This run uses the ASAP7 PDK with modified .lib files. The gates' delay, capacitance and power values were changed, so the results differ from those of the original ASAP7. The other PDK files (.lef, .gds, wire RC) are unchanged.

File: src/rtl/demo_pkg.sv
// Shared definitions for the two-player combat slice: player states, hit flag
// and winner encodings, box packing and combat constants.
package demo_pkg;

  localparam int unsigned COORD_W  = 10;
  localparam int unsigned BOX_W    = 4 * COORD_W;
  localparam int unsigned STATE_W  = 4;
  localparam int unsigned FLAG_W   = 2;
  localparam int unsigned WIN_W    = 2;
  localparam int unsigned HEALTH_W = 8;

  // Field offsets inside a packed {x1,x2,y1,y2} box
  localparam int unsigned BOX_X1_LSB = 3 * COORD_W;
  localparam int unsigned BOX_X2_LSB = 2 * COORD_W;
  localparam int unsigned BOX_Y1_LSB = 1 * COORD_W;
  localparam int unsigned BOX_Y2_LSB = 0;

  typedef struct packed {
    logic [COORD_W-1:0] x1;
    logic [COORD_W-1:0] x2;
    logic [COORD_W-1:0] y1;
    logic [COORD_W-1:0] y2;
  } box_t;

  // Player FSM states
  localparam logic [STATE_W-1:0] S_IDLE           = 4'd0;
  localparam logic [STATE_W-1:0] S_MOVEFORWARDS   = 4'd1;
  localparam logic [STATE_W-1:0] S_MOVEBACKWARDS  = 4'd2;
  localparam logic [STATE_W-1:0] S_B_ATTACK_START = 4'd3;
  localparam logic [STATE_W-1:0] S_B_ATTACK_END   = 4'd4;
  localparam logic [STATE_W-1:0] S_B_ATTACK_PULL  = 4'd5;
  localparam logic [STATE_W-1:0] S_D_ATTACK_START = 4'd6;
  localparam logic [STATE_W-1:0] S_D_ATTACK_END   = 4'd7;
  localparam logic [STATE_W-1:0] S_D_ATTACK_PULL  = 4'd8;
  localparam logic [STATE_W-1:0] S_HITSTUN        = 4'd9;
  localparam logic [STATE_W-1:0] S_BLOCKSTUN      = 4'd10;

  // Hit flag encodings
  localparam logic [FLAG_W-1:0] notHit           = 2'b00;
  localparam logic [FLAG_W-1:0] hitByBasic       = 2'b01;
  localparam logic [FLAG_W-1:0] hitByDirectional = 2'b10;

  // Winner encodings
  localparam logic [WIN_W-1:0] WIN_NONE = 2'b00;
  localparam logic [WIN_W-1:0] WIN_P1   = 2'b01;
  localparam logic [WIN_W-1:0] WIN_P2   = 2'b10;
  localparam logic [WIN_W-1:0] WIN_DRAW = 2'b11;

  // Combat constants
  localparam logic [HEALTH_W-1:0] MAX_HEALTH = 8'd100;
  localparam logic [HEALTH_W-1:0] DMG_BASIC  = 8'd8;
  localparam logic [HEALTH_W-1:0] DMG_DIR    = 8'd12;
  localparam logic [HEALTH_W-1:0] DMG_CHIP   = 8'd2;
  localparam int unsigned         HITSTOP_CYCLES = 4;

  // Health subtraction clamped at zero
  function automatic logic [HEALTH_W-1:0] sat_sub(input logic [HEALTH_W-1:0] a,
                                                  input logic [HEALTH_W-1:0] b);
    return (a > b) ? HEALTH_W'(a - b) : '0;
  endfunction

endpackage

File: src/rtl/box_overlap.sv
// Combinational normalise-and-overlap test of a hitbox against a hurtbox.
module box_overlap
  import demo_pkg::*;
(
  input  logic [BOX_W-1:0] hit_box,
  input  logic [BOX_W-1:0] hurt_box,
  output logic             overlap_c
);

  box_t a;
  box_t b;
  logic [COORD_W-1:0] a_xlo, a_xhi, a_ylo, a_yhi;
  logic [COORD_W-1:0] b_xlo, b_xhi, b_ylo, b_yhi;

  assign a = hit_box;
  assign b = hurt_box;

  // Reorder each axis to min/max, then inclusive interval overlap on both axes
  always_comb begin
    a_xlo = (a.x1 <= a.x2) ? a.x1 : a.x2;
    a_xhi = (a.x1 <= a.x2) ? a.x2 : a.x1;
    a_ylo = (a.y1 <= a.y2) ? a.y1 : a.y2;
    a_yhi = (a.y1 <= a.y2) ? a.y2 : a.y1;
    b_xlo = (b.x1 <= b.x2) ? b.x1 : b.x2;
    b_xhi = (b.x1 <= b.x2) ? b.x2 : b.x1;
    b_ylo = (b.y1 <= b.y2) ? b.y1 : b.y2;
    b_yhi = (b.y1 <= b.y2) ? b.y2 : b.y1;
    overlap_c = (a_xlo <= b_xhi) && (b_xlo <= a_xhi) &&
                (a_ylo <= b_yhi) && (b_ylo <= a_yhi);
  end

endmodule

File: src/rtl/hit_arbiter.sv
// Combat referee: hit detection, trade arbitration, health and round sequencing.
// Optional feature macro: CHIP_DAMAGE_EN (blocked hits deal DMG_CHIP instead of 0).
module hit_arbiter
  import demo_pkg::*;
(
  input  logic                clk,
  input  logic                rst,
  input  logic                new_round,
  input  logic [STATE_W-1:0]  p1_state,
  input  logic [STATE_W-1:0]  p2_state,
  input  logic [BOX_W-1:0]    p1_basic_box,
  input  logic [BOX_W-1:0]    p2_basic_box,
  input  logic [BOX_W-1:0]    p1_dir_box,
  input  logic [BOX_W-1:0]    p2_dir_box,
  input  logic [BOX_W-1:0]    p1_hurt_box,
  input  logic [BOX_W-1:0]    p2_hurt_box,
  output logic [FLAG_W-1:0]   p1_hit_flag,
  output logic [FLAG_W-1:0]   p2_hit_flag,
  output logic [HEALTH_W-1:0] p1_health,
  output logic [HEALTH_W-1:0] p2_health,
  output logic                hitstop,
  output logic                round_over,
  output logic [WIN_W-1:0]    winner
);

  localparam int unsigned HS_CNT_W = $clog2(HITSTOP_CYCLES);
  localparam logic [HS_CNT_W-1:0] HS_LOAD = HS_CNT_W'(HITSTOP_CYCLES - 1);

`ifdef CHIP_DAMAGE_EN
  localparam logic [HEALTH_W-1:0] DMG_BLOCKED = DMG_CHIP;
`else
  localparam logic [HEALTH_W-1:0] DMG_BLOCKED = 8'd0;
`endif

  typedef enum logic [1:0] {FIGHT, HITSTOP, KO} arb_state_t;

  arb_state_t state_q, state_d;
  logic [HS_CNT_W-1:0] cnt_q, cnt_d;
  logic p1_used_q, p1_used_d, p2_used_q, p2_used_d;
  logic [FLAG_W-1:0]   p1_flag_d, p2_flag_d;
  logic [HEALTH_W-1:0] p1_health_d, p2_health_d;
  logic                hitstop_d, round_over_d;
  logic [WIN_W-1:0]    winner_d;

  logic ov_p1_basic, ov_p1_dir, ov_p2_basic, ov_p2_dir;
  logic p1_armed, p2_armed, p1_lands, p2_lands;
  logic [FLAG_W-1:0]   p1_atk_flag, p2_atk_flag;
  logic [HEALTH_W-1:0] p1_atk_dmg, p2_atk_dmg;

  box_overlap u_p1_basic (.hit_box(p1_basic_box), .hurt_box(p2_hurt_box), .overlap_c(ov_p1_basic));
  box_overlap u_p1_dir   (.hit_box(p1_dir_box),   .hurt_box(p2_hurt_box), .overlap_c(ov_p1_dir));
  box_overlap u_p2_basic (.hit_box(p2_basic_box), .hurt_box(p1_hurt_box), .overlap_c(ov_p2_basic));
  box_overlap u_p2_dir   (.hit_box(p2_dir_box),   .hurt_box(p1_hurt_box), .overlap_c(ov_p2_dir));

  // Per-attacker landing decision, flag type and damage dealt to the defender
  always_comb begin
    p1_armed = (p1_state == S_B_ATTACK_END) || (p1_state == S_D_ATTACK_END);
    p2_armed = (p2_state == S_B_ATTACK_END) || (p2_state == S_D_ATTACK_END);

    p1_lands = !p1_used_q &&
               !((p2_state == S_HITSTUN) || (p2_state == S_BLOCKSTUN)) &&
               (((p1_state == S_B_ATTACK_END) && ov_p1_basic) ||
                ((p1_state == S_D_ATTACK_END) && ov_p1_dir));
    p2_lands = !p2_used_q &&
               !((p1_state == S_HITSTUN) || (p1_state == S_BLOCKSTUN)) &&
               (((p2_state == S_B_ATTACK_END) && ov_p2_basic) ||
                ((p2_state == S_D_ATTACK_END) && ov_p2_dir));

    p1_atk_flag = (p1_state == S_B_ATTACK_END) ? hitByBasic : hitByDirectional;
    p2_atk_flag = (p2_state == S_B_ATTACK_END) ? hitByBasic : hitByDirectional;

    if (p2_state == S_MOVEBACKWARDS)      p1_atk_dmg = DMG_BLOCKED;
    else if (p1_state == S_B_ATTACK_END)  p1_atk_dmg = DMG_BASIC;
    else                                  p1_atk_dmg = DMG_DIR;

    if (p1_state == S_MOVEBACKWARDS)      p2_atk_dmg = DMG_BLOCKED;
    else if (p2_state == S_B_ATTACK_END)  p2_atk_dmg = DMG_BASIC;
    else                                  p2_atk_dmg = DMG_DIR;
  end

  // Round FSM next-state and next values of all registered outputs
  always_comb begin
    state_d      = state_q;
    cnt_d        = cnt_q;
    p1_used_d    = p1_used_q;
    p2_used_d    = p2_used_q;
    p1_flag_d    = notHit;
    p2_flag_d    = notHit;
    p1_health_d  = p1_health;
    p2_health_d  = p2_health;
    hitstop_d    = 1'b0;
    round_over_d = 1'b0;
    winner_d     = winner;

    case (state_q)
      FIGHT: begin
        if (p1_lands) begin
          p2_flag_d   = p1_atk_flag;
          p2_health_d = sat_sub(p2_health, p1_atk_dmg);
          p1_used_d   = 1'b1;
        end else if (!p1_armed) begin
          p1_used_d = 1'b0;
        end
        if (p2_lands) begin
          p1_flag_d   = p2_atk_flag;
          p1_health_d = sat_sub(p1_health, p2_atk_dmg);
          p2_used_d   = 1'b1;
        end else if (!p2_armed) begin
          p2_used_d = 1'b0;
        end
        if (p1_lands || p2_lands) begin
          if ((p1_health_d == '0) || (p2_health_d == '0)) begin
            state_d      = KO;
            round_over_d = 1'b1;
            if ((p1_health_d == '0) && (p2_health_d == '0)) winner_d = WIN_DRAW;
            else if (p2_health_d == '0)                      winner_d = WIN_P1;
            else                                             winner_d = WIN_P2;
          end else begin
            state_d   = HITSTOP;
            cnt_d     = HS_LOAD;
            hitstop_d = 1'b1;
          end
        end
      end
      HITSTOP: begin
        if (cnt_q == '0) begin
          state_d = FIGHT;
        end else begin
          cnt_d     = cnt_q - 1'b1;
          hitstop_d = 1'b1;
        end
      end
      KO: begin
        round_over_d = 1'b1;
        if (new_round) begin
          state_d      = FIGHT;
          round_over_d = 1'b0;
          p1_health_d  = MAX_HEALTH;
          p2_health_d  = MAX_HEALTH;
          p1_used_d    = 1'b0;
          p2_used_d    = 1'b0;
          winner_d     = WIN_NONE;
        end
      end
      default: state_d = FIGHT;
    endcase
  end

  // State and output registers with synchronous reset
  always_ff @(posedge clk) begin
    if (rst) begin
      state_q     <= FIGHT;
      cnt_q       <= '0;
      p1_used_q   <= 1'b0;
      p2_used_q   <= 1'b0;
      p1_hit_flag <= notHit;
      p2_hit_flag <= notHit;
      p1_health   <= MAX_HEALTH;
      p2_health   <= MAX_HEALTH;
      hitstop     <= 1'b0;
      round_over  <= 1'b0;
      winner      <= WIN_NONE;
    end else begin
      state_q     <= state_d;
      cnt_q       <= cnt_d;
      p1_used_q   <= p1_used_d;
      p2_used_q   <= p2_used_d;
      p1_hit_flag <= p1_flag_d;
      p2_hit_flag <= p2_flag_d;
      p1_health   <= p1_health_d;
      p2_health   <= p2_health_d;
      hitstop     <= hitstop_d;
      round_over  <= round_over_d;
      winner      <= winner_d;
    end
  end

endmodule
File: config.mk
export PLATFORM = asap7
export DESIGN_NAME = hit_arbiter
export DESIGN_NICKNAME = d
export VERILOG_FILES = /design/src/rtl/demo_pkg.sv /design/src/rtl/box_overlap.sv /design/src/rtl/hit_arbiter.sv
export SDC_FILE = /design/constraint.sdc
export NUM_CORES = 1
export LEC_CHECK = 0
export ABC_AREA = 1
export BC_NLDM_LIB_FILES = /design/modified/asap7sc7p5t_AO_RVT_FF_nldm_211120.lib /design/modified/asap7sc7p5t_INVBUF_RVT_FF_nldm_220122.lib /design/modified/asap7sc7p5t_OA_RVT_FF_nldm_211120.lib /design/modified/asap7sc7p5t_SIMPLE_RVT_FF_nldm_211120.lib /design/modified/asap7sc7p5t_SEQ_RVT_FF_nldm_220123.lib
export BUFFER_PORTS_ARGS = -buffer_cell BUFx3_ASAP7_75t_R
export CORE_ASPECT_RATIO = 1.75
export CORE_MARGIN = 2
export CORE_UTILIZATION = 61
export CORNER = BC
export CTS_BUF_LIST = BUFx8_ASAP7_75t_R
export DETAILED_ROUTE_END_ITERATION = 8
export GPL_TIMING_DRIVEN = 0
export PLACE_DENSITY = 0.85
export SYNTH_ARGS = -nofsm -noshare
export SYNTH_HDL_FRONTEND = slang
export SYNTH_SLANG_ARGS = --single-unit
File: constraint.sdc
# times in ps, capacitances in fF
create_clock -name clk -period 600 [get_ports clk]
set_input_delay 120 -clock clk [delete_from_list [all_inputs] [get_ports clk]]
set_output_delay 120 -clock clk [all_outputs]
set_load 3 [all_outputs]
File: asap7_excerpts/config.mk
# Excerpt of asap7/config.mk
# The design's config.mk overrides what is set with ?=.
export DONT_USE_CELLS          = *x1p*_ASAP7* *xp*_ASAP7*
export DONT_USE_CELLS          += SDF* ICG*
export PLACE_DENSITY ?= 0.60
export MIN_ROUTING_LAYER       ?= M2
export MIN_CLK_ROUTING_LAYER   ?= M4
export MAX_ROUTING_LAYER       ?= M7
File: asap7_excerpts/tech.lef
# Excerpt of asap7/lef/asap7_tech_1x_201209.lef
LAYER M1
  TYPE ROUTING ;
  DIRECTION VERTICAL ;
  PITCH 0.036 ;
  WIDTH 0.018 ;
END M1
LAYER M2
  TYPE ROUTING ;
  DIRECTION HORIZONTAL ;
  WIDTH 0.018 ;
  PITCH 0.045 0.036 ;
END M2
LAYER M3
  TYPE ROUTING ;
  DIRECTION VERTICAL ;
  PITCH 0.036 ;
  WIDTH 0.018 ;
END M3
LAYER M4
  TYPE ROUTING ;
  DIRECTION HORIZONTAL ;
  PITCH 0.048 ;
  WIDTH 0.024 ;
END M4
LAYER M5
  TYPE ROUTING ;
  DIRECTION VERTICAL ;
  PITCH 0.048 ;
  WIDTH 0.024 ;
END M5
LAYER M6
  TYPE ROUTING ;
  DIRECTION HORIZONTAL ;
  PITCH 0.064 ;
  WIDTH 0.032 ;
END M6
LAYER M7
  TYPE ROUTING ;
  DIRECTION VERTICAL ;
  PITCH 0.064 ;
  WIDTH 0.032 ;
  TYPE ROUTING ;
  DIRECTION VERTICAL ;
END M7
# Excerpt of asap7/lef/asap7sc7p5t_28_R_1x_220121a.lef
SITE asap7sc7p5t
  CLASS CORE ;
  SIZE 0.054 BY 0.270 ;
END asap7sc7p5t
File: asap7_excerpts/setRC.tcl
# Excerpt of asap7/setRC.tcl
# Resistance in kohm and capacitance in fF, per um of wire. Final timing uses extracted values instead.
set_layer_rc -layer M2 -resistance 4.62311E-02 -capacitance 1.84542E-01
set_layer_rc -layer M3 -resistance 3.63251E-02 -capacitance 1.53955E-01
set_layer_rc -layer M4 -resistance 2.03083E-02 -capacitance 1.89434E-01
set_layer_rc -layer M5 -resistance 1.93005E-02 -capacitance 1.71593E-01
set_layer_rc -layer M6 -resistance 1.18619E-02 -capacitance 1.76146E-01
set_layer_rc -layer M7 -resistance 1.25311E-02 -capacitance 1.47030E-01
set_wire_rc -signal -resistance 3.23151E-02 -capacitance 1.73323E-01
set_wire_rc -clock -resistance 5.13971E-02 -capacitance 1.44549E-01
File: asap7_excerpts/modified/cells.lib
/* modified .lib (not the original values) */
/* Excerpt of the modified library that the flow read. It holds, for a selection of cell families,
   the type with the most instances after synthesis of the first run. It also covers part of the
   worst setup path after layout of the first run. Delay tables are given for some arcs of that
   path, cut to the rows and columns near its slews and loads. Of an arc's conditions, only those
   that set its delay on the path are kept. Further tables are examples, with their first few index
   points only. All files have the units and conditions of the first. Other cells, attributes and
   tables are omitted. */
/* /design/modified/asap7sc7p5t_AO_RVT_FF_nldm_211120.lib (modified) */
library (asap7sc7p5t_AO_RVT_FF_nldm_211120) {
  delay_model : table_lookup;
  capacitive_load_unit (1,ff);
  leakage_power_unit : "1pW";
  time_unit : "1ps";
  voltage_unit : "1V";
  input_threshold_pct_fall : 50;
  input_threshold_pct_rise : 50;
  nom_voltage : 0.77;
  output_threshold_pct_fall : 50;
  output_threshold_pct_rise : 50;
  slew_lower_threshold_pct_fall : 10;
  slew_lower_threshold_pct_rise : 10;
  slew_upper_threshold_pct_fall : 90;
  slew_upper_threshold_pct_rise : 90;
  lu_table_template (delay_template_7x7_x1) {
    variable_1 : input_net_transition;
    variable_2 : total_output_net_capacitance;
  }
  cell (AOI21x1_ASAP7_75t_R) {
    area : 0.11664;
    leakage_power () {
      value : 37.1646;
    }
    pin (Y) {
      direction : output;
      function : "(!A1 * !B) + (!A2 * !B)";
      timing () {
        related_pin : "A1";
        timing_sense : negative_unate;
        timing_type : combinational;
        cell_fall (delay_template_7x7_x1) {
          index_1 ("10, 20");
          index_2 ("5.76, 11.52");
          values ( \
            "17.4464, 28.5605", \
            "20.3872, 31.5058" \
          );
        }
      }
    }
    pin (A1) {
      direction : input;
      capacitance : 1.27698;
      rise_capacitance : 1.25998;
      fall_capacitance : 1.27698;
    }
    pin (A2) {
      direction : input;
      capacitance : 1.12246;
      rise_capacitance : 1.12151;
      fall_capacitance : 1.12246;
    }
    pin (B) {
      direction : input;
      capacitance : 1.27887;
      rise_capacitance : 1.27887;
      fall_capacitance : 1.2763;
    }
  }
}
/* /design/modified/asap7sc7p5t_INVBUF_RVT_FF_nldm_220122.lib (modified) */
library (asap7sc7p5t_INVBUF_RVT_FF_nldm_211120) {
  lu_table_template (delay_template_7x7_x1) {
    variable_1 : input_net_transition;
    variable_2 : total_output_net_capacitance;
  }
  cell (BUFx2_ASAP7_75t_R) {
    area : 0.0729;
    leakage_power () {
      value : 54.7965;
    }
    pin (Y) {
      direction : output;
      function : "A";
    }
    pin (A) {
      direction : input;
      capacitance : 0.577042;
      rise_capacitance : 0.577042;
      fall_capacitance : 0.576706;
    }
  }
  cell (BUFx3_ASAP7_75t_R) {
    area : 0.08748;
    pin (Y) {
      direction : output;
      function : "A";
      timing () {
        related_pin : "A";
        timing_sense : positive_unate;
        timing_type : combinational;
        cell_rise (delay_template_7x7_x1) {
          index_1 ("5, 10, 20, 40, 80");
          index_2 ("1.44, 2.88, 5.76, 11.52");
          values ( \
            "11.4831, 13.138, 16.0068, 21.2684", \
            "12.9965, 14.6298, 17.4878, 22.7418", \
            "15.6672, 17.3201, 20.1905, 25.4019", \
            "19.203, 20.9172, 23.8199, 29.1227", \
            "23.7699, 25.5993, 28.5802, 33.9032" \
          );
        }
      }
    }
    pin (A) {
      direction : input;
      capacitance : 0.693513;
      rise_capacitance : 0.693366;
      fall_capacitance : 0.693513;
    }
  }
  cell (INVx1_ASAP7_75t_R) {
    area : 0.04374;
    leakage_power () {
      value : 13.6988;
    }
    pin (Y) {
      direction : output;
      function : "!A";
    }
    pin (A) {
      direction : input;
      capacitance : 0.861482;
      rise_capacitance : 0.861434;
      fall_capacitance : 0.861482;
    }
  }
  cell (INVx2_ASAP7_75t_R) {
    area : 0.05832;
    pin (Y) {
      direction : output;
      function : "!A";
      timing () {
        related_pin : "A";
        timing_sense : negative_unate;
        timing_type : combinational;
        cell_rise (delay_template_7x7_x1) {
          index_1 ("10, 20");
          index_2 ("1.44, 2.88");
          values ( \
            "7.90959, 10.7469", \
            "10.4063, 14.1913" \
          );
        }
      }
    }
    pin (A) {
      direction : input;
      capacitance : 1.66377;
      rise_capacitance : 1.66256;
      fall_capacitance : 1.66377;
    }
  }
}
/* /design/modified/asap7sc7p5t_OA_RVT_FF_nldm_211120.lib (modified) */
library (asap7sc7p5t_OA_RVT_FF_nldm_211120) {
  lu_table_template (delay_template_7x7_x1) {
    variable_1 : input_net_transition;
    variable_2 : total_output_net_capacitance;
  }
  power_lut_template (power_template_7x7_x1) {
    variable_1 : input_transition_time;
    variable_2 : total_output_net_capacitance;
  }
  cell (OAI21x1_ASAP7_75t_R) {
    area : 0.11664;
    leakage_power () {
      value : 76.0069;
    }
    pin (Y) {
      direction : output;
      function : "(!A1 * !A2) + (!B)";
      timing () {
        related_pin : "A2";
        timing_sense : negative_unate;
        timing_type : combinational;
        cell_fall (delay_template_7x7_x1) {
          index_1 ("10, 20, 40, 80");
          index_2 ("5.76, 11.52");
          values ( \
            "16.8093, 27.9312", \
            "18.7783, 29.9071", \
            "22.1421, 33.9052", \
            "27.2249, 40.62" \
          );
        }
      }
      internal_power () {
        related_pin : "B";
        when : "(!A1 * A2)";
        rise_power (power_template_7x7_x1) {
          index_1 ("5, 10, 20");
          index_2 ("0.72, 1.44, 2.88");
          values ( \
            "0.399015, 0.40673, 0.417461", \
            "0.389771, 0.394427, 0.404264", \
            "0.389881, 0.393415, 0.397096" \
          );
        }
      }
    }
    pin (A1) {
      direction : input;
      capacitance : 1.28878;
      rise_capacitance : 1.28878;
      fall_capacitance : 1.27392;
    }
    pin (A2) {
      direction : input;
      capacitance : 1.12208;
      rise_capacitance : 1.12071;
      fall_capacitance : 1.12208;
    }
    pin (B) {
      direction : input;
      capacitance : 1.43405;
      rise_capacitance : 1.4334;
      fall_capacitance : 1.43405;
    }
  }
}
/* /design/modified/asap7sc7p5t_SIMPLE_RVT_FF_nldm_211120.lib (modified) */
library (asap7sc7p5t_SIMPLE_RVT_FF_nldm_250407) {
  lu_table_template (delay_template_7x7) {
    variable_1 : input_net_transition;
    variable_2 : total_output_net_capacitance;
  }
  power_lut_template (power_template_7x7) {
    variable_1 : input_transition_time;
    variable_2 : total_output_net_capacitance;
  }
  cell (AND2x2_ASAP7_75t_R) {
    area : 0.08748;
    cell_leakage_power : 58.4893;
    leakage_power () {
      value : 58.4893;
    }
    pin (Y) {
      direction : output;
      function : "(A * B)";
      timing () {
        related_pin : "A";
        timing_sense : positive_unate;
        timing_type : combinational;
        cell_rise (delay_template_7x7) {
          index_1 ("5, 10");
          index_2 ("1.44, 2.88, 5.76");
          values ( \
            "17.2986, 20.2606, 25.3701", \
            "18.4532, 21.4124, 26.5152" \
          );
        }
      }
    }
    pin (A) {
      direction : input;
      capacitance : 0.644701;
      rise_capacitance : 0.644701;
      fall_capacitance : 0.631829;
    }
    pin (B) {
      direction : input;
      capacitance : 0.657793;
      rise_capacitance : 0.656798;
      fall_capacitance : 0.657793;
    }
  }
  cell (MAJx2_ASAP7_75t_R) {
    area : 0.13122;
    cell_leakage_power : 82.0775;
    leakage_power () {
      value : 82.0775;
    }
    pin (Y) {
      direction : output;
      function : "(A * B) + (A * C) + (B * C)";
      timing () {
        related_pin : "A";
        timing_sense : positive_unate;
        timing_type : combinational;
        cell_rise (delay_template_7x7) {
          index_1 ("5, 10");
          index_2 ("1.44, 2.88");
          values ( \
            "22.7743, 26.2978", \
            "24.7536, 28.2717" \
          );
        }
      }
    }
    pin (A) {
      direction : input;
      capacitance : 0.765703;
      rise_capacitance : 0.765703;
      fall_capacitance : 0.765348;
    }
    pin (B) {
      direction : input;
      capacitance : 1.45081;
      rise_capacitance : 1.43799;
      fall_capacitance : 1.45081;
    }
    pin (C) {
      direction : input;
      capacitance : 1.24939;
      rise_capacitance : 1.24643;
      fall_capacitance : 1.24939;
    }
  }
  cell (NAND2x1_ASAP7_75t_R) {
    area : 0.08748;
    cell_leakage_power : 56.9578;
    leakage_power () {
      value : 56.9578;
    }
    pin (Y) {
      direction : output;
      function : "(!A) + (!B)";
      internal_power () {
        related_pin : "B";
        rise_power (power_template_7x7) {
          index_1 ("5, 10");
          index_2 ("0.72, 1.44, 2.88");
          values ( \
            "0.238273, 0.260509, 0.280855", \
            "0.217319, 0.236611, 0.259051" \
          );
        }
      }
    }
    pin (A) {
      direction : input;
      capacitance : 0.927923;
      rise_capacitance : 0.927923;
      fall_capacitance : 0.898967;
    }
    pin (B) {
      direction : input;
      capacitance : 0.929273;
      rise_capacitance : 0.927888;
      fall_capacitance : 0.929273;
    }
  }
  cell (NAND2x2_ASAP7_75t_R) {
    area : 0.1458;
    pin (Y) {
      direction : output;
      function : "(!A) + (!B)";
      timing () {
        related_pin : "A";
        timing_sense : negative_unate;
        timing_type : combinational;
        cell_rise (delay_template_7x7) {
          index_1 ("5, 10, 20, 40");
          index_2 ("2.88, 5.76");
          values ( \
            "9.52547, 13.3636", \
            "11.1509, 15.0135", \
            "14.3618, 18.3916", \
            "19.1122, 24.367" \
          );
        }
      }
    }
    pin (A) {
      direction : input;
      capacitance : 1.80522;
      rise_capacitance : 1.80522;
      fall_capacitance : 1.75112;
    }
    pin (B) {
      direction : input;
      capacitance : 1.91071;
      rise_capacitance : 1.90744;
      fall_capacitance : 1.91071;
    }
  }
  cell (NOR2x1_ASAP7_75t_R) {
    area : 0.08748;
    cell_leakage_power : 40.3682;
    leakage_power () {
      value : 40.3682;
    }
    pin (Y) {
      direction : output;
      function : "(!A * !B)";
      timing () {
        related_pin : "B";
        timing_sense : negative_unate;
        timing_type : combinational;
        cell_rise (delay_template_7x7) {
          index_1 ("20, 40, 80");
          index_2 ("0.72, 1.44, 2.88");
          values ( \
            "9.93944, 12.9737, 17.8416", \
            "12.5213, 16.4653, 22.8214", \
            "15.9052, 21.0689, 29.46" \
          );
        }
      }
      internal_power () {
        related_pin : "B";
        rise_power (power_template_7x7) {
          index_1 ("5, 10");
          index_2 ("0.72, 1.44, 2.88");
          values ( \
            "0.477877, 0.488921, 0.497803", \
            "0.465598, 0.474757, 0.486827" \
          );
        }
      }
    }
    pin (A) {
      direction : input;
      capacitance : 1.13302;
      rise_capacitance : 1.09486;
      fall_capacitance : 1.13302;
    }
    pin (B) {
      direction : input;
      capacitance : 1.14836;
      rise_capacitance : 1.14836;
      fall_capacitance : 1.14632;
    }
  }
  cell (OR2x2_ASAP7_75t_R) {
    area : 0.08748;
    cell_leakage_power : 83.3032;
    leakage_power () {
      value : 83.3032;
    }
    pin (Y) {
      direction : output;
      function : "(A) + (B)";
      timing () {
        related_pin : "A";
        timing_sense : positive_unate;
        timing_type : combinational;
        cell_rise (delay_template_7x7) {
          index_1 ("5, 10, 20");
          index_2 ("1.44, 2.88");
          values ( \
            "12.4268, 14.4759", \
            "13.7846, 15.8284", \
            "16.3437, 18.3875" \
          );
        }
      }
    }
    pin (A) {
      direction : input;
      capacitance : 0.648754;
      rise_capacitance : 0.634507;
      fall_capacitance : 0.648754;
    }
    pin (B) {
      direction : input;
      capacitance : 0.646407;
      rise_capacitance : 0.646407;
      fall_capacitance : 0.645762;
    }
  }
  cell (XOR2x2_ASAP7_75t_R) {
    area : 0.16038;
    cell_leakage_power : 104.095;
    leakage_power () {
      value : 104.095;
    }
    pin (Y) {
      direction : output;
      function : "(A * !B) + (!A * B)";
      timing () {
        related_pin : "B";
        timing_sense : positive_unate;
        timing_type : combinational;
        when : "!A";
        cell_fall (delay_template_7x7) {
          index_1 ("40, 80");
          index_2 ("1.44, 2.88");
          values ( \
            "25.4285, 27.9813", \
            "31.1197, 33.802" \
          );
        }
      }
    }
    pin (A) {
      direction : input;
      capacitance : 1.00578;
      rise_capacitance : 0.927906;
      fall_capacitance : 1.00578;
    }
    pin (B) {
      direction : input;
      capacitance : 1.09256;
      rise_capacitance : 1.09256;
      fall_capacitance : 1.08595;
    }
  }
}
/* /design/modified/asap7sc7p5t_SEQ_RVT_FF_nldm_220123.lib (modified) */
library (asap7sc7p5t_SEQ_RVT_FF_nldm_220123) {
  lu_table_template (delay_template_7x7) {
    variable_1 : input_net_transition;
    variable_2 : total_output_net_capacitance;
  }
  cell (DFFHQNx1_ASAP7_75t_R) {
    area : 0.2916;
    leakage_power () {
      value : 84.3909;
    }
    pin (QN) {
      direction : output;
      function : "IQN";
      timing () {
        related_pin : "CLK";
        timing_sense : non_unate;
        timing_type : rising_edge;
        cell_rise (delay_template_7x7) {
          index_1 ("5, 10");
          index_2 ("0.72, 1.44, 2.88");
          values ( \
            "28.6917, 31.5233, 36.153", \
            "30.0286, 32.8264, 37.4614" \
          );
        }
      }
    }
    pin (CLK) {
      direction : input;
      capacitance : 0.626412;
      rise_capacitance : 0.620939;
      fall_capacitance : 0.626412;
    }
    pin (D) {
      direction : input;
      capacitance : 0.74562;
      rise_capacitance : 0.74562;
      fall_capacitance : 0.743107;
    }
    ff (IQN,IQNN) {
      clocked_on : "CLK";
      next_state : "!D";
    }
  }
}
The following results are with the modified .lib, not the original.
# Use of the excerpt's cells after synthesis of the first run
[synth_cell_usage]
columns = ["lib_cell", "n", "total_area_um2"]
rows = [
  ["NAND2x1", 846, 74.008],
  ["INVx1", 355, 15.528],
  ["NOR2x1", 298, 26.069],
  ["OAI21x1", 228, 26.594],
  ["AOI21x1", 121, 14.113],
  ["XOR2x2", 106, 17.000],
  ["OR2x2", 45, 3.937],
  ["AND2x2", 42, 3.674],
  ["BUFx2", 34, 2.479],
  ["DFFHQNx1", 30, 8.748],
  ["BUFx3", 27, 2.362],
  ["NAND2x2", 24, 3.499],
  ["INVx2", 9, 0.525],
  ["MAJx2", 1, 0.131],
  ["other types (23)", 537, 76.122],
  ["all cells", 2703, 274.789],
]

# Worst setup path after layout of the first run, arc by arc
# With extracted wires. A load is pins plus wire; the timer also models wire resistance, so a delay can differ from the table's value at that load.
[layout_path_start]
path_type = "input-to-reg"
port_arrival_ps = 120.0
[layout_path_arcs]
columns = ["lib_cell", "arc", "edge_in_out", "wire_delay_in_ps", "input_slew_ps", "fanout", "output_load_fF", "cell_delay_ps", "out_arrival_ps"]
rows = [
  ["BUFx3", "A -> Y", "rise -> rise", 0.1, 0.3, 5, 5.46, 14.1, 134.2],
  ["XNOR2x2", "B -> Y", "rise -> fall", 0.6, 14.4, 1, 1.04, 25.1, 159.9],
  ["NAND2x1", "A -> Y", "fall -> rise", 0.1, 7.3, 1, 1.33, 9.9, 169.9],
  ["NOR2x1", "A -> Y", "rise -> fall", 0.1, 12.8, 3, 4.30, 19.4, 189.4],
  ["NAND2x2", "A -> Y", "fall -> rise", 0.4, 29.2, 4, 3.81, 17.9, 207.7],
  ["NOR2x1", "B -> Y", "rise -> fall", 0.4, 20.7, 2, 2.51, 15.9, 224.1],
  ["OAI21x1", "A1 -> Y", "fall -> rise", 0.1, 20.3, 6, 7.01, 27.3, 251.5],
  ["BUFx3", "A -> Y", "rise -> rise", 1.1, 46.6, 10, 11.47, 29.4, 281.9],
  ["OAI21x1", "A2 -> Y", "rise -> fall", 0.7, 27.4, 6, 9.90, 27.6, 310.3],
  ["XOR2x2", "B -> Y", "fall -> fall", 1.3, 50.2, 1, 0.91, 25.9, 337.5],
  ["NAND2x1", "A -> Y", "fall -> rise", 0.0, 8.0, 2, 2.54, 13.4, 350.9],
  ["NOR2x1", "B -> Y", "rise -> fall", 0.2, 19.9, 2, 2.74, 16.3, 367.3],
  ["[3 not listed]", "-", "-", "-", "-", "-", "-", "-", "-"],
  ["NOR2x1", "A -> Y", "rise -> fall", 0.7, 21.2, 1, 0.98, 12.8, 421.9],
  ["NAND2x1", "A -> Y", "fall -> rise", 0.1, 13.4, 1, 1.36, 12.0, 434.0],
  ["AOI21x1", "A1 -> Y", "rise -> fall", 0.1, 14.0, 9, 11.38, 26.1, 460.2],
  ["NAND2x1", "B -> Y", "fall -> rise", 6.3, 61.1, 2, 1.70, 20.9, 487.4],
  ["NAND2x1", "B -> Y", "rise -> fall", 0.1, 24.0, 1, 1.97, 11.6, 499.1],
  ["INVx2", "A -> Y", "fall -> rise", 0.3, 15.7, 2, 2.05, 10.7, 510.1],
  ["NOR2x1", "A -> Y", "rise -> fall", 0.2, 13.1, 1, 1.90, 13.3, 523.6],
  ["NAND2x2", "A -> Y", "fall -> rise", 0.2, 16.1, 3, 4.44, 15.1, 538.8],
  ["NAND2x2", "A -> Y", "rise -> fall", 0.4, 19.5, 3, 4.82, 11.3, 550.6],
  ["NOR2x2", "B -> Y", "fall -> rise", 0.4, 17.4, 2, 2.34, 11.3, 562.3],
  ["AOI21x1", "A2 -> Y", "rise -> fall", 0.2, 16.4, 3, 3.76, 13.9, 576.4],
  ["NOR2x1", "B -> Y", "fall -> rise", 0.3, 27.1, 1, 0.85, 11.5, 588.2],
]
[layout_capture]
arrival_ps = 588.2
required_time_ps = 626.7
slack_ps = 38.4

The following results are with the modified .lib, not the original.
==> results.ini, run 1 <==
[timing]
period_share_pct=93.6
min_period_ps=562
tightest_slew_ps=89.0
finalSetupTns_ps=0
hold_viol_final=0
rsz0062_at_grt=no
holdWs_ps=32.8
maxSlewViolCount=0
slew_headroom_pct=72.2
setup_viol=0
finalClockSkew_ps=2.07
max_freq_mhz=1780

[cells_and_area]
nets=3208
num_antenna_cells=0
drive_gt1_share_pct=23.7
syn2layout_area_growth_pct=10.5
n_fill_cell=2411

[clock_tree]
cts_buffer_depth=2
cts_root_buf=BUFx8
htree_levels=2
postCtsSetupRepairBufs=0
hold_buffers=0
cts_buffers=5
cts_sinks=30
clock_latency_ps=36
ctsResizeCount=0
cts_tree=built
clk_pin_slew_ps=11

[power]
p_leak_uw=0.148
power_frac_seq_pct=7.5
switching_share_pct=54.6
power_frac_comb_pct=86.5
clockPowerShare_pct=6.0
p_per_area_mw_per_mm2=4860
intPower_uw=670
peakVddDrop_uv=4850
p_switching_uw=805

[synthesis]
ys_seq_elements=30
ys_types=37
netlist_area_um2=275
yosysTopAreaCellShare_pct=26.9
synth_area_leaders=NAND2x1 27%, NAND3x1 11%, OAI21x1 9.7%
yosys_warnings=1
synth_nets=2954
synth_top_area_cell=NAND2x1
postSynthAreaPerCell_um2=0.102
yosysSeqAreaShare_pct=3.18
async_flop_share_pct=0
syn-instance-count=2703
ys.flop_type=DFFHQNx1

[floorplan]
core_um2=445
num_rows=103
die_height_um=32.1
io_pins=275
die-area_um2=643
start_util_pct=61.8
fp.dieW_um=20.0

[placed_design]
gp_congestion=0.580
port_buffers=247
hpwl_mm=6.03

[route]
drt_pass1_iterations=4
wl_m3_mm=3.75
vias=21600
drt-m2-wl_mm=1.82
drt_wl_total_mm=6.50
m4WireLength_um=716
viasPerCell=6.83
drc=0
ant_nets=0
first_iter_violations=218
avgRoutedWirePerCell_um=2.05

[hold_path]
worst_hold_path_type=reg2reg

[setup_path]
cp_slowest_cell=BUFx3
crit_path_start_kind=input pin
crit_type=in2reg
max_stage_delay_ps=29
cp.required_ps=627
crit_arrival_ps=588
crit_fanout=10
cp-end-kind=flip-flop
crit_top_cell=NOR2x1

[flow_run]
maxCapViolCount=0

[grt]
grt_pass1_wl_mm=10.2
grt_pass1_vias=21500
grt_max_degree=11
grt_overflow=0
track_usage_pct=11.9

[run_status]
outcome=finished, final reports clean

## power groups by stage
stage                     Clock, uW  Combinational, uW  Sequential (uW)
after floorplan                   0               1060              110
after global placement            0               1250              112
after detailed placement          0               1270              112
after CTS                      89.0               1270              110
after global routing           91.3               1330              111
final                          89.0               1280              110
## area by class of cell
type / count / area, um2 / share of cell area [%]
buffer: 81 / 7.58 / 2.50
clock buffer: 6 / 1.05 / 0.346
clock inverter: 2 / 0.102 / 0.0336
inverter: 365 / 16.1 / 5.31
multi-input combinational: 2227 / 242 / 79.8
sequential: 30 / 8.75 / 2.88
tap: 206 / 6.01 / 1.98
timing repair buffer: 247 / 21.6 / 7.12
## cells by family (layout without fill, tap and decap cells)
logic type,Yosys count,after routing,synth area share (%)
flops,30,30,3.18
compound gates,499,499,20.7
simple gates,1514,1514,55.0
fa+ha+maj,1,1,0.0478
buf+inv,446,701,8.63
xor+xnor,213,213,12.5
## stage by stage
step	total power (uW)	instance area [um2]	worst slack, ps	utilization, %	std cells
2_1_floorplan	1170	275	63.4	-	2703
3_3_place_gp	1360	302	11.5	68.0	3156
3_5_place_dp	1380	302	4.02	68.0	3156
4_1_cts	1470	304	43.0	68.3	3164
5_1_grt	1530	304	22.4	68.3	3164
6_report	1480	304	38.4	68.3	3164
## cells in the final DEF, fill, tap and decap left out, types with 5 or more instances in the layout
cell / synthesis / routed
AND3x1: 18 / 18
OR2x2: 45 / 45
AOI211x1: 11 / 11
INVx1: 355 / 356
OR3x1: 8 / 8
NOR2x1: 298 / 298
BUFx4f: 6 / 6
NOR2x2: 15 / 15
XOR2x2: 106 / 106
OAI22x1: 7 / 7
BUFx8: 0 / 6
DFFHQNx1: 30 / 30
OA21x2: 16 / 16
NAND3x2: 7 / 7
XNOR2x1: 9 / 9
OAI21x1: 228 / 228
XNOR2x2: 95 / 95
NAND2x2: 24 / 24
AND4x1: 5 / 5
NAND2x1: 846 / 846
AOI22x1: 18 / 18
NAND3x1: 196 / 196
AND2x2: 42 / 42
INVx2: 9 / 10
OR4x1: 6 / 6
BUFx3: 27 / 274
BUFx6f: 14 / 14
AOI21x1: 121 / 121
AO21x1: 91 / 91
BUFx2: 34 / 34
## final timing paths
path,from,end,cells past startpoint,slack [ps]
setup / recovery,p2_hurt_box[39],state_q[0],27,38
hold reg to reg,cnt_q[0],cnt_q[0],1,33
setup reg to reg,p2_health[2],state_q[0],17,294
hold / removal,cnt_q[0],cnt_q[0],1,33
## registers in the layout, summed over array words and instances (netlist names)
register	count
cnt_q	2
hitstop	1
p1_health	8
p1_hit_flag	2
p1_used_q	1
p2_health	8
p2_hit_flag	2
p2_used_q	1
round_over	1
state_q	2
winner	2
## critical path: cells and delay by family
| family | cells | cell delay, ps |
|---|---|---|
| AND/OR/NAND/NOR | 17 | 238 |
| AO/OA/AOI/OAI | 5 | 110 |
| buffers and inverters | 3 | 54 |
| XOR/XNOR | 2 | 51 |
## routing by layer
metal / up-vias / track usage (%) / part of all wire (%)
M4: 116 / 3.65 / 11
M1: 8942 / - / -
M2: 11600 / 20.5 / 28
M5: 0 / 2.31 / 3.3
M7: - / 0 / 0
M3: 958 / 29.8 / 58
M6: 0 / 0 / 0
## Yosys cell counts, types with 5 or more instances
cell	number
NAND2x1	846
INVx1	355
NOR2x1	298
OAI21x1	228
NAND3x1	196
AOI21x1	121
XOR2x2	106
XNOR2x2	95
AO21x1	91
OR2x2	45
AND2x2	42
BUFx2	34
DFFHQNx1	30
BUFx3	27
NAND2x2	24
AND3x1	18
AOI22x1	18
OA21x2	16
NOR2x2	15
BUFx6f	14
AOI211x1	11
INVx2	9
XNOR2x1	9
OR3x1	8
NAND3x2	7
OAI22x1	7
BUFx4f	6
OR4x1	6
AND4x1	5
Note: power is estimated with default switching activity, not from simulation.
==> run 2: changes to the inputs <==
==> constraint.sdc (replaced) <==
# times in ps, capacitances in fF
create_clock -name clk -period 560 [get_ports clk]
set_input_delay 112 -clock clk [delete_from_list [all_inputs] [get_ports clk]]
set_output_delay 112 -clock clk [all_outputs]
set_load 3 [all_outputs]
The following results are with the modified .lib, not the original.
==> run 2 against run 1 <==
Effect of this change:
- via count is 0.46% higher
- non-clock buffer count up 17
- global-route usage did not move
- sequential power is 7% higher
- sequential share of layout area about the same
- register-to-register slack lost 40 ps
- critical path depth down 2
- clock skew rose by 0.13 ps
- critical endpoint unchanged
- largest cell class unchanged
- largest power group unchanged
==> results.ini, run 2 (synthesis results as in run 1) <==
[cells_and_area]
nets=3226  ; +0.56%
final_util_pct=68.7  ; +0.36 points
fin_area_um2=305  ; +0.53%
syn2layout_area_growth_pct=11.1
layout_commonest_cell=NAND2x1
mostFrequentLayoutCells=846 x NAND2x1, 355 x INVx1, 298 x NOR2x1, 291 x BUFx3, 229 x OAI21x1
reg.largest.list=p1_health x8, p2_health x8
num_antenna_cells=0  ; unchanged
drive_gt1_share_pct=24.2  ; +0.46 points

[power]
clockPowerShare_pct=6.0  ; about the same
p_total_uw=1590  ; +7.9%
power_frac_seq_pct=7.4  ; about the same
peakVddDrop_uv=5200  ; +7.3%
intPower_uw=727  ; +8.5%
p_leak_uw=0.149  ; +0.59%
switching_share_pct=54.3  ; -0.23 points
p_per_area_mw_per_mm2=5220  ; +7.4%
power_frac_comb_pct=86.6  ; about the same
p_switching_uw=866  ; +7.5%

[route]
first_iter_violations=232  ; +6.4%
drt_wl_total_mm=6.55  ; +0.69%
ant_nets=0  ; unchanged
wl_m3_mm=3.78  ; +0.75%
m4WireLength_um=727  ; +1.5%
vias=21700  ; +0.46%
drc=0  ; unchanged
viasPerCell=6.82  ; -0.11%
drt_pass1_iterations=4  ; unchanged
topRoutingLayerUsed=M5
avgRoutedWirePerCell_um=2.06  ; +0.12%
drt-m2-wl_mm=1.84  ; +0.77%

[floorplan]
num_rows=103  ; unchanged
fp.dieW_um=20.0  ; unchanged
start_util_pct=61.8  ; unchanged
die-area_um2=643  ; unchanged
io_pins=275  ; unchanged
die_height_um=32.1  ; unchanged
core_um2=445  ; unchanged

[setup_path]
crit_type=in2reg
crit_fanout=10  ; unchanged
crit_arrival_ps=572  ; -16 ps
cp.required_ps=587  ; -40 ps
cp-end-kind=flip-flop
crit_path_start_kind=input pin

[clock_tree]
cts_buffers=5  ; unchanged
hold_buffers=0  ; unchanged
htree_levels=2  ; unchanged
cts_tree=built
cts_sinks=30  ; unchanged
clock_latency_ps=36  ; about the same
clk_pin_slew_ps=11  ; about the same
cts_root_buf=BUFx8
cts_buffer_depth=2  ; unchanged

[grt]
grt_pass1_vias=21500  ; unchanged
grt_max_degree=11  ; unchanged
grt_pass1_wl_mm=10.2  ; unchanged
track_usage_pct=11.9  ; unchanged
grt_overflow=0  ; unchanged

[flow_run]
maxCapViolCount=0  ; unchanged

[timing]
period_share_pct=97.3
max_freq_mhz=1830
maxSlewViolCount=0  ; unchanged
rsz0062_at_grt=no
slew_headroom_pct=72.2  ; about the same
hold_viol_final=0  ; unchanged
min_period_ps=545
finalSetupTns_ps=0  ; unchanged
finalClockSkew_ps=2.20  ; +0.129 ps
setup_viol=0  ; unchanged
tightest_slew_ps=89.0  ; -0.0272 ps
holdWs_ps=32.8  ; +0.0513 ps

[run_status]
outcome=finished, final reports clean

[placed_design]
dpl_cell_area_um2=302  ; unchanged
gp_congestion=0.580  ; unchanged
port_buffers=247  ; unchanged
hpwl_mm=6.03  ; unchanged

[hold_path]
worst_hold_path_type=reg2reg

## run 2: cell types whose count changed in the layout (fill, tap and decap cells not counted), sizes merged
cell / change
BUF: +17
OAI21: +1
## run 2: what timing repair did
item                                    CTS  global route
endpoints found under the setup margin    0             6
gates resized for setup                   0             1
setup buffers                             0            17
hold endpoints to repair                  0             0
## run 2: power by group through the flow
stage	clock (uW)	combinational [uW]	sequential [uW]
global placement	0	1340	120
CTS	95.4	1370	118
floorplan	0	1140	118
global route	97.8	1430	119
detailed placement	0	1360	120
finish	95.4	1380	118
## run 2: final cells by class
cell class	instances	area, um2
plain buffers	81	7.58
clock buffers	6	1.05
clock inverters	2	0.102
fillers	2400	139
inverters	365	16.1
multi-input cells	2228	242
flip-flops and latches	30	8.75
well taps	206	6.01
repair buffers	264	23.1
## run 2: through the flow
stage          std cells  worst slack [ps]
4_1_cts             3164              11.0
2_1_floorplan       2703              31.4
6_report            3182              14.9
3_5_place_dp        3156             -28.0
5_1_grt             3182              1.28
3_3_place_gp        3156             -20.5
## run 2: worst max-delay path, cell delays in order
cell	delay (ps)
BUFx3	14
XNOR2x2	27
NAND2x1	15
NOR2x1	23
NAND3x1	19
NAND3x1	29
BUFx3	34
NAND3x1	15
NAND2x1	15
XOR2x2	26
NOR2x1	13
AND2x2	22
NAND3x1	11
OAI21x1	14
NAND3x1	18
AOI21x1	28
NAND2x1	21
NAND2x1	12
INVx2	11
NOR2x1	13
NAND2x2	15
NAND2x2	11
NOR2x2	11
AOI21x1	14
NOR2x1	11
## run 2: path summary, 6_finish.rpt
path                   start    endpoint  slack [ps]  depth (start not counted)
max          p2_hurt_box[15]  state_q[0]          15                         25
min                 cnt_q[0]    cnt_q[0]          33                          1
max reg2reg     p2_health[2]  state_q[0]         254                         17
min reg2reg         cnt_q[0]    cnt_q[0]          33                          1
## run 2: layer usage
layer / global-route usage (%) / vias up
M1: - / 8979
M2: 20.5 / 11600
M3: 29.8 / 996
M4: 3.65 / 116
M5: 2.31 / 0
M6: 0 / 0
M7: 0 / -
